## config.mk

```make
export PLATFORM = asap7
export DESIGN_NAME = vga_scanout
export DESIGN_NICKNAME = d
export VERILOG_FILES = /design/src/rtl/vga_scanout.sv
export SDC_FILE = /design/constraint.sdc
export NUM_CORES = 1
export LEC_CHECK = 0
export ABC_AREA = 1
export BUFFER_PORTS_ARGS = -buffer_cell BUFx2_ASAP7_75t_R
export CAP_MARGIN = 20
export CORE_MARGIN = 3
export CORE_UTILIZATION = 62
export CORNER = WC
export DETAILED_ROUTE_END_ITERATION = 12
export PLACE_DENSITY = 0.87
export SLEW_MARGIN = 30
export SYNTH_ARGS = -nofsm -noshare
export SYNTH_HDL_FRONTEND = slang
export SYNTH_SLANG_ARGS = --single-unit
```

## constraint.sdc

```tcl
# times in ps, capacitances in fF
create_clock -name clk -period 1415 [get_ports clk]
set_input_delay 283 -clock clk [delete_from_list [all_inputs] [get_ports clk]]
set_output_delay 283 -clock clk [all_outputs]
set_load 2 [all_outputs]
```

## src/rtl/vga_scanout.sv

```systemverilog
// Parametrised VGA scan-out: sync timing, centred 1-bpp framebuffer window,
// latency-tolerant VRAM word prefetch, colour mapping and status outputs.
`timescale 1ns/1ps
module vga_scanout #(
    parameter int H_ACTIVE  = 640,
    parameter int H_FP      = 16,
    parameter int H_SYNC    = 96,
    parameter int H_BP      = 48,
    parameter int V_ACTIVE  = 480,
    parameter int V_FP      = 10,
    parameter int V_SYNC    = 2,
    parameter int V_BP      = 33,
    parameter int SYNC_NEG  = 1,
    parameter int FB_WIDTH  = 512,
    parameter int FB_HEIGHT = 256,
    parameter int READ_LAT  = 3,
    parameter int ADDR_W    = 13
) (
    input  logic              clk,
    input  logic              reset,
    input  logic [15:0]       vram_rdata,
    output logic [ADDR_W-1:0] vram_raddr,
    output logic              vram_rden,
    input  logic [11:0]       fg_colour,
    input  logic [11:0]       bg_colour,
    input  logic [11:0]       border_colour,
    output logic              h_sync,
    output logic              v_sync,
    output logic [3:0]        red,
    output logic [3:0]        green,
    output logic [3:0]        blue,
    output logic              blank,
    output logic              frame_start
);
    localparam int H_TOTAL = H_ACTIVE + H_FP + H_SYNC + H_BP;
    localparam int V_TOTAL = V_ACTIVE + V_FP + V_SYNC + V_BP;
    localparam int HW      = $clog2(H_TOTAL);
    localparam int VW      = $clog2(V_TOTAL);
    localparam int IW      = HW - 4;
    localparam int X_OFF   = (H_ACTIVE - FB_WIDTH) / 2;
    localparam int Y_OFF   = (V_ACTIVE - FB_HEIGHT) / 2;
    localparam int WORDS   = FB_WIDTH / 16;

    localparam logic [HW-1:0] H_LAST   = HW'(H_TOTAL - 1);
    localparam logic [HW-1:0] H_ACT    = HW'(H_ACTIVE);
    localparam logic [HW-1:0] HS_START = HW'(H_ACTIVE + H_FP);
    localparam logic [HW-1:0] HS_END   = HW'(H_ACTIVE + H_FP + H_SYNC);
    localparam logic [HW-1:0] X_START  = HW'(X_OFF);
    localparam logic [HW-1:0] X_END    = HW'(X_OFF + FB_WIDTH);
    localparam logic [HW-1:0] FETCH_H  = HW'(X_OFF - 16);
    localparam logic [VW-1:0] V_LAST   = VW'(V_TOTAL - 1);
    localparam logic [VW-1:0] V_ACT    = VW'(V_ACTIVE);
    localparam logic [VW-1:0] VS_START = VW'(V_ACTIVE + V_FP);
    localparam logic [VW-1:0] VS_END   = VW'(V_ACTIVE + V_FP + V_SYNC);
    localparam logic [VW-1:0] Y_START  = VW'(Y_OFF);
    localparam logic [VW-1:0] Y_END    = VW'(Y_OFF + FB_HEIGHT);
    localparam logic [IW-1:0] LAST_WORD = IW'(WORDS - 1);
    localparam logic          SYNC_IDLE = (SYNC_NEG != 0);

    logic [HW-1:0]       h_cnt_q, h_cnt_d;
    logic [VW-1:0]       v_cnt_q, v_cnt_d;
    logic [READ_LAT-1:0] strobe_q, strobe_d;
    logic [15:0]         next_word_q, next_word_d;
    logic [15:0]         current_word_q, current_word_d;
    logic [ADDR_W-1:0]   raddr_q, raddr_d;
    logic                h_sync_q, h_sync_d;
    logic                v_sync_q, v_sync_d;
    logic                blank_q, blank_d;
    logic                frame_start_q, frame_start_d;
    logic [11:0]         rgb_q, rgb_d;

    logic [HW-1:0]     win_x;
    logic [VW-1:0]     win_y;
    logic [IW-1:0]     word_idx, rd_idx;
    logic [ADDR_W-1:0] rd_addr;
    logic [15:0]       pix_word;
    logic              fetch_line, in_win, word_start, active, pix_bit;

    // Read-strobe delay line: bit READ_LAT-1 marks the cycle vram_rdata is valid.
    assign strobe_d[0] = vram_rden;
    for (genvar gi = 1; gi < READ_LAT; gi++) begin : g_strobe
        assign strobe_d[gi] = strobe_q[gi-1];
    end

    always_comb begin
        h_cnt_d = (h_cnt_q == H_LAST) ? '0 : h_cnt_q + HW'(1);
        v_cnt_d = v_cnt_q;
        if (h_cnt_q == H_LAST) begin
            v_cnt_d = (v_cnt_q == V_LAST) ? '0 : v_cnt_q + VW'(1);
        end

        win_x      = h_cnt_q - X_START;
        win_y      = v_cnt_q - Y_START;
        word_idx   = win_x[HW-1:4];
        fetch_line = (v_cnt_q >= Y_START) && (v_cnt_q < Y_END);
        in_win     = fetch_line && (h_cnt_q >= X_START) && (h_cnt_q < X_END);
        word_start = in_win && (win_x[3:0] == 4'd0);
        active     = (h_cnt_q < H_ACT) && (v_cnt_q < V_ACT);

        // Word 0 is fetched ahead of the window; each word boundary fetches the next.
        rd_idx     = (h_cnt_q == FETCH_H) ? '0 : word_idx + IW'(1);
        rd_addr    = ADDR_W'(win_y) * ADDR_W'(WORDS) + ADDR_W'(rd_idx);
        vram_rden  = !reset && fetch_line &&
                     ((h_cnt_q == FETCH_H) || (word_start && (word_idx != LAST_WORD)));
        vram_raddr = vram_rden ? rd_addr : raddr_q;
        raddr_d    = vram_raddr;

        next_word_d    = strobe_q[READ_LAT-1] ? vram_rdata : next_word_q;
        current_word_d = word_start ? next_word_q : current_word_q;
        pix_word       = word_start ? next_word_q : current_word_q;
        pix_bit        = pix_word[win_x[3:0]];

        rgb_d = 12'h000;
        if (active) begin
            if (in_win) begin
                rgb_d = pix_bit ? fg_colour : bg_colour;
            end else begin
                rgb_d = border_colour;
            end
        end
        h_sync_d      = ((h_cnt_q >= HS_START) && (h_cnt_q < HS_END)) ^ SYNC_IDLE;
        v_sync_d      = ((v_cnt_q >= VS_START) && (v_cnt_q < VS_END)) ^ SYNC_IDLE;
        blank_d       = !active;
        frame_start_d = (h_cnt_q == '0) && (v_cnt_q == '0);
    end

    always_ff @(posedge clk) begin
        if (reset) begin
            h_cnt_q        <= '0;
            v_cnt_q        <= '0;
            strobe_q       <= '0;
            next_word_q    <= '0;
            current_word_q <= '0;
            raddr_q        <= '0;
            h_sync_q       <= SYNC_IDLE;
            v_sync_q       <= SYNC_IDLE;
            blank_q        <= 1'b1;
            frame_start_q  <= 1'b0;
            rgb_q          <= '0;
        end else begin
            h_cnt_q        <= h_cnt_d;
            v_cnt_q        <= v_cnt_d;
            strobe_q       <= strobe_d;
            next_word_q    <= next_word_d;
            current_word_q <= current_word_d;
            raddr_q        <= raddr_d;
            h_sync_q       <= h_sync_d;
            v_sync_q       <= v_sync_d;
            blank_q        <= blank_d;
            frame_start_q  <= frame_start_d;
            rgb_q          <= rgb_d;
        end
    end

    assign h_sync      = h_sync_q;
    assign v_sync      = v_sync_q;
    assign blank       = blank_q;
    assign frame_start = frame_start_q;
    assign red         = rgb_q[11:8];
    assign green       = rgb_q[7:4];
    assign blue        = rgb_q[3:0];

endmodule

```

==> flow_summary.toml <==
[finish]
fin_area_um2 = 75.9
syn2layout_area_growth_pct = 11.0
fillers = 514
layout_commonest_cell = "INVx1"
layout.nets = 691
layout-drive-gt1-share_pct = 28.3
antennaDiodeCount = 0
layout_common_cells = "INVx1, BUFx2, DFFHQNx1"

[route]
firstDrtPassIters = 3
vias = 4720
wl_per_cell_um = 1.87
wl_m3_um = 609
via_per_inst = 6.59
drt-initial-drc-count = 79
wl_m4_um = 151
wl_m2_um = 518
drc = 0
routed_wirelength_um = 1340
ant_nets = 0

[sta]
worst_pin_slew_ps = 186
fin_crit_ps = 1079
finClkSkew_ps = 9.54
setup_ws_ps = 336
fin_crit_sh_pct = 76.3
hold_violations = 0
max_slew_margin_pct = 42.0
slew_violations = 0
rsz0062_at_grt = "false"
tns_ps = 0
timing.fmax_mhz = 927
final-setup-viol-count = 0
holdWs_ps = 59.7

[floorplan]
rows = 38
fp.dieArea_um2 = 272
die_h_um = 16.5
num_io_pins = 84
die_w_um = 16.5
initial_utilization_pct = 63.6
core_um2 = 107

[grt]
grt_pass1_wl_um = 2090
grt_overflow = 0
grt_usage_pct = 5.87
grt_pass1_vias = 4464
grt_max_degree = 40

[setup_path]
cp.buffers_inverters = 4
path_delay_family = "simple AND/OR/NAND/NOR gates"
crit_path_max_incr_delay_ps = 123
arrival_ps = 796
required_ps = 1132
cp.depth = 12
crit_path_max_fanout = 21
crit_type = "reg2out"
cp_slowest_cell = "DFFHQNx1"
r2r_end = "rgb_q[11]"
reg2regPathDepth = 14
regToRegSetupSlack_ps = 611
reg2reg_from = "h_cnt_q[0]"
path_cells = "NAND2x2, OR3x1, BUFx2, OR3x1, INVx1, AOI22x1, NOR2x1, AND2x2, INVx1, AND2x2, AOI21x1, BUFx2"
worst_setup_path_start_kind = "register"
endpoint_kind = "output port"

[job]
drv_cap = 0

[run_status]
outcome = "completed"

[clocking]
clk_latency_ps = 100
cts-buffers-inserted = 9
ctsHoldBuffers = 0
cts_max_level = 3
post-cts-setup-buffers = 0
cts_max_path_buffers = 2
clk_transition_reported_paths_ps = 60
post_cts_resized = 0
cts-root-buf = "BUFx2"
cts_tree = "built"
cts.sinks = 84

[worst_hold_path]
holdPathStages = 1
worstHoldPathType = "reg2reg"
hold_path_startpoint = "strobe_q[1]"
hold_end = "strobe_q[2]"

[power_and_ir_drop]
p_leak_nw = 980
ir_drop_mv = 0.733
finalPower_w = 0.0000936
powerDensity_mw_per_mm2 = 1230

[placed_design]
post-dp-hpwl_um = 1060
numPortBuffers = 83
dpl_cell_area_um2 = 73.9
place_ws_ps = 358
gp_congestion = 0.558

[synthesis]
yosys_warnings = 1
synthDistinctLibCells = 31
postSynthAreaPerCell_um2 = 0.119
netlist_instances = 574
synth_nets = 628
synth_area_um2 = 68.4
ys_seq_area_share_pct = 35.8
ys_ff_latch = 84
[how the worst max path moves through the flow]
stage                           endpoint  slack, ps       start
after floorplan           vram_raddr[11]        632       reset
after global placement     vram_raddr[3]        367       reset
after detailed placement   vram_raddr[3]        358       reset
after CTS                  vram_raddr[3]        342  h_cnt_q[0]
after global routing       vram_raddr[3]        303  h_cnt_q[0]
final                      vram_raddr[3]        336  h_cnt_q[0]
[power breakdown]
part	switching, W	internal (W)	total [W]
combinational	0.00000553	0.00000374	0.0000100
clock	0.0000175	0.0000101	0.0000276
sequential	0.000000396	0.0000554	0.0000560
[cell usage after synthesis, drive strengths merged]
master  instances  area (µm²)
NOR3            1       0.160
OR3             8       0.700
AND4            2       0.204
XOR2           10        1.60
NAND3          18        3.02
NAND2          74        6.65
OR5             1       0.117
AND3           24        2.10
OAI21          25        2.92
AOI211          1       0.175
INV           114        5.04
OR4             1       0.102
AOI22           2       0.292
AO21           17        1.49
BUF            44        3.73
NOR2           33        3.00
OA211          17        1.98
AND5            1       0.117
DFFHQN         84        24.5
AOI21          64        7.46
AND2           25        2.19
OA21            8       0.816
[final cells by class]
class	count	area, µm²	area share [%]
multi-input combinational	332	35.1	46.3
sequential	84	24.5	32.3
timing repair buffer	96	7.76	10.2
inverter	114	5.04	6.65
tap	76	2.22	2.92
clock buffer	13	1.17	1.54
clock inverter	1	0.0729	0.0961
[kinds of logic after synthesis]
kind of cell	synth area share, %
flops	35.8
xor+xnor	2.35
buf+inv	12.8
compound gates	22.1
simple gates	26.9
[flip-flops by register name (all words and copies together), names as in the netlist]
register        flops
blank               1
current_word_q     16
frame_start         1
h_cnt_q            10
h_sync              1
next_word_q        16
raddr_q            13
rgb_q              12
strobe_q            3
v_cnt_q            10
v_sync              1
[per-stage QoR]
step / std cells / utilization [%]
after detailed placement: 698 / 68.8
after floorplan: 574 / -
final: 716 / 70.6
after global routing: 716 / 70.6
after CTS: 712 / 69.9
after global placement: 692 / 68.0
[layer usage]
layer / vias to the layer above / share of wire [%] / GRT usage, %
M7: - / 0 / 0
M3: 259 / 45 / 11.0
M2: 2506 / 39 / 13.5
M1: 1907 / - / -
M4: 48 / 11 / 2.15
M6: 0 / 0 / 0
M5: 0 / 4.5 / 1.88
Note: power is estimated with default switching activity, not from simulation.
